--- config.mk ---
export PLATFORM = ihp-sg13g2
export DESIGN_NAME = efuse_bank_ctrl
export DESIGN_NICKNAME = d
export VERILOG_FILES = /design/src/rtl/efuse_bank_ctrl.sv
export SDC_FILE = /design/constraint.sdc
export NUM_CORES = 1
export LEC_CHECK = 0
export ABC_AREA = 0
export BUFFER_PORTS_ARGS = -buffer_cell sg13g2_buf_2
export CAP_MARGIN = 5
export CORE_MARGIN = 22
export CORE_UTILIZATION = 30
export CTS_CLUSTER_DIAMETER = 30
export DETAILED_ROUTE_END_ITERATION = 6
export SLEW_MARGIN = 20
export SYNTH_ARGS = -nofsm -noshare
export SYNTH_HDL_FRONTEND = slang
export SYNTH_SLANG_ARGS = --single-unit
--- constraint.sdc ---
create_clock -name clk -period 5.05 [get_ports clk]
set_clock_uncertainty 0.2 [all_clocks]
set_input_delay 0.7575 -clock clk [delete_from_list [all_inputs] [get_ports clk]]
set_output_delay 0.7575 -clock clk [all_outputs]
set_load 0.1 [all_outputs]
--- src/rtl/efuse_bank_ctrl.sv ---
// Multi-bank efuse controller: boot-loads every bank into a shadow register,
// then serves bank-addressed program/read requests. Programming skips zero
// bits and is followed by a read-back verify against (data_in | shadow).
// BANK_W may be wider than clog2(BANKS); such out-of-range indices are
// acknowledged and completed without touching the macro.
module efuse_bank_ctrl #(
  parameter int DATA_W  = 32,
  parameter int BANKS   = 4,
  parameter int BANK_W  = 2,
  parameter int T_SETUP = 1,
  parameter int T_RD    = 2,
  parameter int T_PGM   = 10
) (
  input  logic                    clk,
  input  logic                    rst_n,
  input  logic                    wr,
  input  logic                    rd,
  input  logic [BANK_W-1:0]       bank,
  input  logic [DATA_W-1:0]       data_in,
  output logic                    ack,
  output logic                    done,
  output logic                    busy,
  output logic [DATA_W-1:0]       data_out,
  output logic                    verr,
  output logic                    boot_done,
  output logic [BANKS*DATA_W-1:0] shadow_out,
  output logic                    pgenb,
  output logic                    strobe,
  output logic                    nr,
  input  logic                    q,
  output logic [DATA_W-1:0]       we,
  output logic [BANKS-1:0]        bank_en
);

  localparam int IDX_W  = (DATA_W > 1) ? $clog2(DATA_W) : 1;
  localparam int BSEL_W = (BANKS > 1) ? $clog2(BANKS) : 1;
  localparam int TMAX   = (T_PGM > T_RD) ? ((T_PGM > T_SETUP) ? T_PGM : T_SETUP)
                                         : ((T_RD > T_SETUP) ? T_RD : T_SETUP);
  localparam int CNT_W  = (TMAX > 1) ? $clog2(TMAX) : 1;

  localparam logic [CNT_W-1:0]  SETUP_END = CNT_W'(T_SETUP - 1);
  localparam logic [CNT_W-1:0]  RD_END    = CNT_W'(T_RD - 1);
  localparam logic [CNT_W-1:0]  PGM_END   = CNT_W'(T_PGM - 1);
  localparam logic [IDX_W-1:0]  LAST_BIT  = IDX_W'(DATA_W - 1);
  localparam logic [BSEL_W-1:0] LAST_BANK = BSEL_W'(BANKS - 1);
  localparam logic [BANK_W:0]   BANKS_L   = (BANK_W + 1)'(BANKS);

  typedef enum logic [3:0] {
    BOOT, IDLE, P_SETUP, P_STROBE, P_HOLD, R_SETUP, R_STROBE, R_HOLD, CHECK, FIN
  } state_t;

  typedef enum logic [1:0] {OP_BOOT, OP_RD, OP_WR} op_t;

  state_t                         state;
  op_t                            op;
  logic [BANK_W-1:0]              bank_q;
  logic [DATA_W-1:0]              wdata;
  logic [DATA_W-1:0]              rdata;
  logic [IDX_W-1:0]               idx;
  logic [CNT_W-1:0]               cnt;
  logic [BANKS-1:0][DATA_W-1:0]   shadow;

  logic [BSEL_W-1:0]              bsel;
  logic [IDX_W-1:0]               nxt_idx;
  logic                           last_bit;
  logic                           bank_ok;
  logic                           pgm_adv;

  function automatic logic [DATA_W-1:0] bit_sel(input logic [IDX_W-1:0] i);
    return DATA_W'(1) << i;
  endfunction

  function automatic logic [BANKS-1:0] bank_sel(input logic [BSEL_W-1:0] b);
    return BANKS'(1) << b;
  endfunction

  assign shadow_out = shadow;
  assign bsel       = bank_q[BSEL_W-1:0];
  assign nxt_idx    = idx + 1'b1;
  assign last_bit   = (idx == LAST_BIT);
  assign bank_ok    = ({1'b0, bank} < BANKS_L);

  // A program slot ends after its hold cycle, or at once when the bit is zero.
  always_comb begin
    pgm_adv = 1'b0;
    if (state == P_HOLD)                    pgm_adv = 1'b1;
    else if (state == P_SETUP && !wdata[idx]) pgm_adv = 1'b1;
  end

  // Controller FSM; every macro pin and handshake output is registered here.
  always_ff @(posedge clk or negedge rst_n) begin
    if (!rst_n) begin
      state     <= BOOT;
      op        <= OP_BOOT;
      bank_q    <= '0;
      wdata     <= '0;
      rdata     <= '0;
      idx       <= '0;
      cnt       <= '0;
      shadow    <= '0;
      ack       <= 1'b0;
      done      <= 1'b0;
      busy      <= 1'b1;
      data_out  <= '0;
      verr      <= 1'b0;
      boot_done <= 1'b0;
      pgenb     <= 1'b1;
      strobe    <= 1'b0;
      nr        <= 1'b0;
      we        <= '0;
      bank_en   <= '0;
    end else begin
      ack  <= 1'b0;
      done <= 1'b0;
      case (state)
        BOOT: begin
          op      <= OP_BOOT;
          bank_q  <= '0;
          idx     <= '0;
          cnt     <= '0;
          nr      <= 1'b1;
          pgenb   <= 1'b1;
          we      <= bit_sel('0);
          bank_en <= bank_sel('0);
          state   <= R_SETUP;
        end
        IDLE: begin
          if (wr || rd) begin
            ack    <= 1'b1;
            busy   <= 1'b1;
            bank_q <= bank;
            wdata  <= data_in;
            idx    <= '0;
            cnt    <= '0;
            op     <= wr ? OP_WR : OP_RD;
            if (wr) verr <= !bank_ok;
            if (!bank_ok) begin
              state <= FIN;
            end else if (wr) begin
              pgenb   <= 1'b0;
              nr      <= 1'b0;
              we      <= data_in[0] ? bit_sel('0) : '0;
              bank_en <= bank_sel(bank[BSEL_W-1:0]);
              state   <= P_SETUP;
            end else begin
              nr      <= 1'b1;
              we      <= bit_sel('0);
              bank_en <= bank_sel(bank[BSEL_W-1:0]);
              state   <= R_SETUP;
            end
          end
        end
        P_SETUP, P_HOLD: begin
          if (pgm_adv) begin
            cnt <= '0;
            if (last_bit) begin
              // Word programmed: switch straight into the verify read.
              idx   <= '0;
              pgenb <= 1'b1;
              nr    <= 1'b1;
              we    <= bit_sel('0);
              state <= R_SETUP;
            end else begin
              idx   <= nxt_idx;
              we    <= wdata[nxt_idx] ? bit_sel(nxt_idx) : '0;
              state <= P_SETUP;
            end
          end else if (cnt == SETUP_END) begin
            cnt    <= '0;
            strobe <= 1'b1;
            state  <= P_STROBE;
          end else begin
            cnt <= cnt + 1'b1;
          end
        end
        P_STROBE: begin
          if (cnt == PGM_END) begin
            cnt    <= '0;
            strobe <= 1'b0;
            state  <= P_HOLD;
          end else begin
            cnt <= cnt + 1'b1;
          end
        end
        R_SETUP: begin
          if (cnt == SETUP_END) begin
            cnt    <= '0;
            strobe <= 1'b1;
            state  <= R_STROBE;
          end else begin
            cnt <= cnt + 1'b1;
          end
        end
        R_STROBE: begin
          if (cnt == RD_END) begin
            cnt        <= '0;
            strobe     <= 1'b0;
            rdata[idx] <= q;
            state      <= R_HOLD;
          end else begin
            cnt <= cnt + 1'b1;
          end
        end
        R_HOLD: begin
          cnt <= '0;
          if (!last_bit) begin
            idx   <= nxt_idx;
            we    <= bit_sel(nxt_idx);
            state <= R_SETUP;
          end else begin
            idx     <= '0;
            nr      <= 1'b0;
            we      <= '0;
            bank_en <= '0;
            case (op)
              OP_BOOT: begin
                shadow[bsel] <= rdata;
                if (bsel == LAST_BANK) begin
                  boot_done <= 1'b1;
                  busy      <= 1'b0;
                  state     <= IDLE;
                end else begin
                  bank_q  <= bank_q + 1'b1;
                  nr      <= 1'b1;
                  we      <= bit_sel('0);
                  bank_en <= bank_sel(bsel + 1'b1);
                  state   <= R_SETUP;
                end
              end
              OP_RD: begin
                shadow[bsel] <= rdata;
                data_out     <= rdata;
                done         <= 1'b1;
                busy         <= 1'b0;
                state        <= FIN;
              end
              default: state <= CHECK;
            endcase
          end
        end
        CHECK: begin
          verr         <= (rdata != (wdata | shadow[bsel]));
          shadow[bsel] <= rdata;
          data_out     <= rdata;
          done         <= 1'b1;
          busy         <= 1'b0;
          state        <= FIN;
        end
        FIN: begin
          // Out-of-range requests arrive here without done; raise it now.
          if (!done) begin
            done <= 1'b1;
            busy <= 1'b0;
          end else begin
            state <= IDLE;
          end
        end
        default: state <= IDLE;
      endcase
    end
  end

endmodule
==> results.yml, run 1 <==
clock_network:
  clockBufferDepth: 3
  root_buffer: "buf_16"
  cts_tree: "built"
  cts_made_buffers: 97
  clock_latency_ns: 0.32
  ctsResizeCount: 0
  cts_setup_buffers: 0
  ctsHtreeMaxLevel: 4
  cts_hold_buf: 0
  clk_pin_slew_ns: 0.02
  cts.sinks: 285
grt:
  grt_overflow: 0
  grt_max_degree: 17
  grt_pass1_wl_um: 95400
  antenna_found_initial: 0
  grt_pass1_vias: 11000
  track_usage_pct: 7.66
power:
  ir_worst_vdd_mv: 3.22
  p_int_mw: 7.16
  p_seq_share_pct: 38.2
  switching_share_pct: 23.7
  powerDensity_nw_per_um2: 289
  p_switching_mw: 2.22
  p_leak_nw: 3580
  finalPower_mw: 9.39
  pwr-share-clk_pct: 42.8
  comb_power_share_pct: 19.0
synthesis:
  yosysMostFrequentCell: "dfrbpq_1"
  synth_seq_cells: 285
  synth_common_cells: "285 x dfrbpq_1, 248 x mux2_1, 94 x nor2_1, 61 x nand2_1, 55 x buf_1"
  syn_inst: 1162
  seq_area_frac_synth_pct: 54.0
  yosysUniqueCellTypes: 35
  syn_area_per_cell_sq_um: 22.2
  yosys_warnings: 1
  synth_top_area_share_pct: 54.0
  synth.largest_area_cell: "dfrbpq_1"
  netlist_area_sq_um: 25800
  syn_nets: 1201
  ys_top_cells_by_area: "dfrbpq_1 54%, mux2_1 17%, mux4_1 5.9%"
  ys.flop_type: "dfrbpq_1"
drt:
  vias_per_cell: 6.54
  detail_route.wl_per_cell_um: 43.1
  route.detailed.drc: 0
  drtPass1Iterations: 4
  antenna_left: 0
  drtIter0Drc: 518
  vias: 10200
  wl_um: 67300
worst_setup_path:
  setup.worst_path.end_class: "register"
  cp.required_ns: 5.04
  cp_max_fo: 8
  start_kind: "register"
  worstPathArrival_ns: 2.73
  crit_type: "register to register"
placed_design:
  dp_hpwl_um: 52800
  port_buffers: 242
  place_congestion: 0.546
floorplanning:
  core_sq_um: 85400
  tapCellCount: 0
  dieArea_sq_um: 114000
  die_w_um: 338
  start_util_pct: 30.3
  ios: 243
  num_rows: 77
  die_h_um: 338
sta:
  hold_viol_final: 0
  final-setup-viol-count: 0
  drv_fanout: 1
  slew_headroom_pct: 75.9
  min_period_over_period_pct: 54.2
  tns_ns: 0
  finalCriticalPeriod_ns: 2.74
  rsz0062_at_grt: "no"
  maxSlewViolCount: 0
  fmax_ghz: 0.365
  max_slew.worst_pin.slew_ns: 0.603
finish:
  fin_nets: 1547
  final_layout_size_suffix_gt1_share_pct: 25.4
  num_antenna_cells: 0
  syn2layout_area_growth_pct: 25.9
  fill_cells: 5087
worst_hold_path:
  hold_path_class: "register to register"
outcome:
  outcome: "complete, but fails checks"
  violations: "max-fanout violations"
run:
  cap_violations: 0
[cells in the final DEF, fill, tap and decap left out, types with 17 or more instances in the layout]
| master | netlist | final |
|---|---|---|
| inv_1 | 21 | 44 |
| nand3_1 | 21 | 21 |
| o21ai_1 | 51 | 51 |
| nor2_1 | 94 | 94 |
| dfrbpq_1 | 285 | 285 |
| a21o_1 | 19 | 19 |
| mux4_1 | 40 | 40 |
| buf_16 | 3 | 97 |
| mux2_1 | 248 | 248 |
| buf_1 | 55 | 125 |
| nand2_1 | 61 | 61 |
| buf_2 | 33 | 243 |
| nand2b_1 | 17 | 17 |
| xnor2_1 | 23 | 23 |
| a21oi_1 | 20 | 20 |
[worst max-delay path, cell delays in order (launching register included)]
cell and delay (ns):
dfrbpq_1 0.35, buf_2 0.28, buf_1 0.36, buf_1 0.36, mux4_1 0.32, nor2_1 0.08, xnor2_1 0.09, nor4_1 0.18
nand4_1 0.16, nor4_1 0.14, a21oi_1 0.09
[per-layer routing]
layer,wire length (um),GRT usage (%),vias to the layer above
Metal1,-,-,5102
Metal3,30800,12.7,229
Metal4,1430,0.0716,4
Metal2,35000,18.4,4861
Metal5,6,0,-
[area by class of cell]
class | count | area (sq um) | area share, %
timing repair buffer | 368 | 3110 | 9.57
inverter | 21 | 114 | 0.351
clock buffer | 107 | 4640 | 14.3
clock inverter | 44 | 296 | 0.909
sequential | 285 | 14000 | 42.9
multi-input combinational | 735 | 10400 | 32.0
[path summary, 6_finish.rpt]
check | depth (start not counted) | endpoint | slack, ns | startpoint
max reg2reg | 10 | verr | 2.31 | bank_q[0]
min | 1 | boot_done | 0.08 | boot_done
min reg2reg | 1 | boot_done | 0.08 | boot_done
min in group asynchronous | 2 | shadow_out[47] | 0.65 | rst_n
max in group asynchronous | 6 | shadow_out[94] | 2.84 | rst_n
max | 10 | verr | 2.31 | bank_q[0]
[registers in the layout (all words and copies together) (netlist names), 2 cells and up]
register / cells
data_out: 32
we: 32
state: 4
bank_en: 4
shadow_out: 128
rdata: 32
bank_q: 2
cnt: 4
wdata: 32
idx: 5
op: 2
[power groups by stage]
stage | clock, mW | combinational [mW] | sequential [mW]
after global routing | 4.14 | 1.92 | 3.61
after detailed placement | 0 | 1.77 | 3.61
after global placement | 0 | 1.75 | 3.60
after CTS | 4.03 | 1.78 | 3.59
after floorplan | 0 | 1.47 | 3.59
final | 4.02 | 1.79 | 3.58
[logic make-up (layout without fill, tap and decap cells)]
logic type,count (synthesis),count (layout),share of synthesized area (%)
buffers and inverters,142,540,5.71
and+or+nand+nor,304,304,10.7
DFF,285,285,54.0
xor gates and xnor gates,39,39,2.19
AOI/OAI and AO/OA,104,104,4.08
muxes,288,288,23.3
[per-stage QoR]
step / utilization (%) / hold WS (ns) / worst slack, ns / instances / instance area, sq um
after floorplan: - / 0.0709 / 2.96 / 1162 / 25800
after global placement: 32.3 / 0.0737 / 2.35 / 1409 / 27600
after detailed placement: 32.3 / 0.0766 / 2.34 / 1409 / 27600
after CTS: 38.1 / 0.0814 / 2.32 / 1560 / 32500
after global routing: 38.1 / 0.0951 / 2.08 / 1560 / 32500
final: 38.1 / 0.0762 / 2.31 / 1560 / 32500
(Power assumes the default switching activity.)
==> run 2, diff against run 1 <==
Settings changed: ABC_AREA 0 to 1.
Clock period 5.05 ns to 2.45 ns, I/O delays scaled along.
==> run 2 against run 1 <==
Effect of this change: the run still ends with max-fanout violations unresolved; combinational power decreased by 91%; critical path depth increased by 6; via count increased by 28%; critical endpoint is now we[6].
==> results.yml, run 2 <==
sta:
  finalCriticalPeriod_ns: 2.26
  rsz0062_at_grt: "no"
  fmax_ghz: 0.443
  hold_viol_final: 0
  min_period_over_period_pct: 92.2
  maxSlewViolCount: 0
  setup_ws_ns: 0.192
  drv_fanout: 1
  final-setup-viol-count: 0
  slew_headroom_pct: 74.1
  tns_ns: 0
  max_slew.worst_pin.slew_ns: 0.650
  whs_ns: 0.0462
placed_design:
  placed_cells: 1921
  place_congestion: 0.549
  port_buffers: 242
  placed_cell_area_sq_um: 28000
  dp_slack_ns: 0.270
  dp_hpwl_um: 62000
grt:
  grt_overflow: 0
  track_usage_pct: 8.71
  metal3_usage_pct: 14.1
  grt_pass1_wl_um: 108000
  grt_pass1_vias: 13100
  grt_max_degree: 17
  metal4_usage_pct: 0.287
  antenna_found_initial: 0
  use_metal2_pct: 21.1
  gr-max-usage-layer: "Metal2"
drt:
  drtPass1Iterations: 5
  wl_um: 76300
  detail_route.wl_per_cell_um: 36.8
  vias_per_cell: 6.28
  route.detailed.drc: 0
  route.metal3.wl_um: 34200
  wirelength_metal2_um: 38300
  vias: 13000
  antenna_left: 0
  drtIter0Drc: 770
  metal4_length_um: 3770
clock_network:
  ctsHtreeMaxLevel: 4
  cts_tree: "built"
  cts.sinks: 285
  clk_pin_slew_ns: 0.02
  cts_setup_buffers: 0
  root_buffer: "buf_16"
  clockBufferDepth: 3
  ctsResizeCount: 0
  clock_latency_ns: 0.31
  cts_made_buffers: 95
power:
  powerDensity_nw_per_um2: 450
  p_leak_nw: 3490
  ir_worst_vdd_mv: 16.6
  finalPower_mw: 14.9
synthesis:
  synth_top_area_share_pct: 54.5
  synth_seq_cells: 285
  ys_top_cells_by_area: "dfrbpq_1 54%, nand2_1 9.7%, o21ai_1 6.7%"
  yosysMostFrequentCell: "nand2_1"
  yosys_warnings: 1
  synth.largest_area_cell: "dfrbpq_1"
  seq_area_frac_synth_pct: 54.5
  syn_area_per_cell_sq_um: 16.2
  yosysUniqueCellTypes: 31
  syn_inst: 1585
  netlist_area_sq_um: 25600
  syn_nets: 1624
  synth_common_cells: "343 x nand2_1, 285 x dfrbpq_1, 189 x o21ai_1, 155 x nor2_1, 93 x inv_1"
  ys.flop_type: "dfrbpq_1"
finish:
  layout_common_cells: "343 x nand2_1, 285 x dfrbpq_1, 259 x buf_2, 189 x o21ai_1, 155 x nor2_1"
  final_layout_size_suffix_gt1_share_pct: 24.3
  final_common_cell: "nand2_1"
  fin_cells: 2075
  fin_nets: 2062
  num_antenna_cells: 0
  largest_reg_flops: 128
  final_util_pct: 39.1
  final_area_sq_um: 33200
  syn2layout_area_growth_pct: 29.5
worst_setup_path:
  reg2regPathDepth: 16
  r2r-start: "idx[0]"
  setup.worst_path.end_class: "register"
  crit_type: "register to register"
  r2r_setup_slack_ns: 0.19
  start_kind: "register"
  r2r-end: "we[6]"
  cp.required_ns: 2.44
  worstPathArrival_ns: 2.25
  cp_max_fo: 8
worst_hold_path:
  hold_path_class: "input pin to register"
  holdPathStages: 2
  min_from: "data_in[1]"
  worstHoldEndpoint: "wdata[1]"
floorplanning:
  core_sq_um: 84900
  die_h_um: 336
  dieArea_sq_um: 113000
  ios: 243
  start_util_pct: 30.2
  num_rows: 77
  tapCellCount: 0
  die_w_um: 336
run:
  cap_violations: 0
outcome:
  outcome: "complete, but fails checks"
  violations: "max-fanout violations"
## run 2: cell count changes in the layout (fill, tap and decap cells not counted), sizes merged, moves of 16 or more
cell,change
buf,+62
nor2b,+23
o21ai,+138
nand3,+64
nand2,+349
mux2,-227
nor4,-20
mux4,-40
nor2,+68
a22oi,+24
xor2,-16
inv,+75
a21oi,+67
## run 2: final cells by class
type	instances	area [sq um]
fillers	5221	51800
flip-flops and latches	285	14000
multi-input cells	1108	9740
clock buffers	115	4850
repair buffers	427	3780
inverters	106	615
clock inverters	34	247
## run 2: report_power, final
group	internal, mW	switching [mW]	total (mW)
Sequential	6.22	0.00460	6.22
Combinational	0.0443	0.108	0.153
Clock	6.36	2.19	8.55
## run 2: per-layer routing
layer | share of wire (%) | vias up
Metal1 | - | 6385
Metal2 | 50 | 6196
Metal3 | 45 | 454
Metal4 | 4.9 | 6
Metal5 | 0.037 | -
## run 2: cell families after synthesis
logic type | synth area share [%]
XOR/XNOR | 1.19
flip-flops | 54.5
multiplexers | 1.49
AO/OA/AOI/OAI | 11.6
buffers and inverters | 7.54
AND/OR/NAND/NOR | 23.8
## run 2: what timing repair did
action / in CTS / in global routing
endpoints found under the setup margin: 0 / 0
hold endpoints to repair: 4 / 1
hold buffers: 4 / 1
## run 2: worst max-delay path by stage
stage | start | endpoint | slack (ns) | cells past startpoint
4_1_cts | idx[0] | we[6] | 0.23 | 16
6_report | idx[0] | we[6] | 0.19 | 16
2_1_floorplan | idx[0] | shadow_out[75] | 0.69 | 13
5_1_grt | idx[0] | we[6] | 0.01 | 16
3_3_place_gp | idx[0] | we[27] | 0.36 | 12
3_5_place_dp | idx[0] | we[4] | 0.27 | 16
## run 2: critical path: stages (launching register included)
cell	delay [ns]
dfrbpq_1	0.26
inv_2	0.10
nand2_1	0.18
buf_1	0.15
nor2_1	0.05
nor2_1	0.07
nand2_1	0.06
nand2_1	0.04
nand2_1	0.05
nor2b_1	0.06
nand3_1	0.11
nand3_1	0.14
nand2_2	0.09
nor2_2	0.17
buf_1	0.20
nand3_1	0.13
nand2_1	0.06
==> run 3, diff against run 2 <==
Settings changed: CTS_BUF_LIST set to sg13g2_buf_4.
==> run 3 against run 2 <==
Effect of this change: critical endpoint is now we[7]; register-to-register slack barely moved; non-clock buffer count increased by 32; largest power group is now registers; routed wire length decreased by 0.70%; largest cell class unchanged; the run still ends with max-fanout violations unresolved.
==> results.yml, run 3 (synthesis results as in run 2) <==
outcome:
  outcome: "complete, but fails checks"
  violations: "max-fanout violations"
worst_hold_path:
  hold_path_class: "register to register"
finish:
  layout_common_cells: "343 x nand2_1, 285 x dfrbpq_1, 259 x buf_2, 189 x o21ai_1, 155 x nor2_1"
  fin_nets: 2094
  final_common_cell: "nand2_1"
  final_layout_size_suffix_gt1_share_pct: 24.0
  num_antenna_cells: 0
  syn2layout_area_growth_pct: 18.9
  largest_reg_flops: 128
placed_design:
  place_congestion: 0.549
  dp_hpwl_um: 62000
  port_buffers: 242
clock_network:
  cts_hold_buf: 37
  cts_made_buffers: 95
  clock_latency_ns: 0.45
  root_buffer: "buf_4"
  ctsResizeCount: 0
  cts_tree: "built"
  clockBufferDepth: 3
  cts_setup_buffers: 0
  cts.sinks: 285
  ctsHtreeMaxLevel: 4
  clk_pin_slew_ns: 0.04
sta:
  slew_headroom_pct: 74.0
  max_slew.worst_pin.slew_ns: 0.652
  rsz0062_at_grt: "no"
  drv_fanout: 1
  maxSlewViolCount: 0
  fmax_ghz: 0.442
  tns_ns: 0
  finalCriticalPeriod_ns: 2.26
  hold_viol_final: 0
  final-setup-viol-count: 0
  min_period_over_period_pct: 92.3
drt:
  drtPass1Iterations: 5
  vias_per_cell: 6.19
  drtIter0Drc: 733
  vias: 13000
  wl_um: 75800
  detail_route.wl_per_cell_um: 36.0
  antenna_left: 0
  route.detailed.drc: 0
worst_setup_path:
  crit_type: "register to register"
  setup.worst_path.end_class: "register"
  worstPathArrival_ns: 2.38
  cp.required_ns: 2.57
  cp_max_fo: 8
  start_kind: "register"
grt:
  track_usage_pct: 8.63
  grt_max_degree: 17
  grt_overflow: 0
  grt_pass1_vias: 13200
  grt_pass1_wl_um: 107000
  antenna_found_initial: 0
power:
  ir_worst_vdd_mv: 8.06
  finalPower_mw: 9.41
  powerDensity_nw_per_um2: 309
  p_leak_nw: 3560
floorplanning:
  die_w_um: 336
  die_h_um: 336
  start_util_pct: 30.2
  num_rows: 77
  core_sq_um: 84900
  tapCellCount: 0
  ios: 243
  dieArea_sq_um: 113000
run:
  cap_violations: 0
[run 3: cell count changes in the layout (fill, tap and decap cells not counted), sizes merged]
cell	change
buf	-18
dlygate4sd3	+32
inv	+18
[run 3: stage by stage]
step	area [sq um]	hold slack [ns]	setup WS [ns]	cells	utilization (%)
after floorplan	25600	0.0678	0.688	1585	-
after detailed placement	28000	0.0744	0.270	1921	33.0
after global placement	28000	0.0740	0.360	1921	33.0
after global routing	30500	0.0621	0.00668	2107	35.9
after CTS	30500	0.0567	0.227	2107	35.9
final	30500	0.0828	0.189	2107	35.9
[run 3: worst paths after layout]
check | from | endpoint | slack (ns) | depth (start not counted)
hold reg to reg | boot_done | boot_done | 0.08 | 1
setup / recovery | idx[0] | we[7] | 0.19 | 16
hold / removal | boot_done | boot_done | 0.08 | 1
max in group asynchronous | rst_n | data_out[9] | 0.95 | 5
setup reg to reg | idx[0] | we[7] | 0.19 | 16
min in group asynchronous | rst_n | shadow_out[41] | 0.38 | 2
[run 3: worst max-delay path, stage by stage (launching register included)]
cell	delay, ns
dfrbpq_1	0.27
inv_2	0.11
nand2_1	0.17
buf_1	0.15
nor2_1	0.05
nor2_1	0.07
nand2_1	0.06
nand2_1	0.04
nand2_1	0.05
nor2b_1	0.06
nand3_1	0.12
nand3_1	0.14
nand2_2	0.09
nor2_2	0.17
buf_1	0.20
nand3_1	0.12
nand2_1	0.05
[run 3: final cells by class]
| cell class | instances | area [sq um] |
|---|---|---|
| inverter | 106 | 615 |
| multi-input combinational | 1108 | 9740 |
| timing repair buffer | 459 | 4300 |
| fill | 5472 | 54500 |
| clock inverter | 52 | 443 |
| sequential | 285 | 14000 |
| clock buffer | 97 | 1410 |
[run 3: layer usage]
metal / vias to the layer above / wire, um / track usage, %
Metal5: - / 22 / 0
Metal3: 385 / 34300 / 14.1
Metal2: 6213 / 38300 / 20.7
Metal1: 6443 / - / -
Metal4: 6 / 3110 / 0.393
[run 3: where the power goes]
part | total, mW | switching, mW | internal, mW
clock network | 3.04 | 1.45 | 1.59
logic | 0.185 | 0.113 | 0.0715
registers | 6.19 | 0.00465 | 6.19
total | 9.41 | 1.56 | 7.84
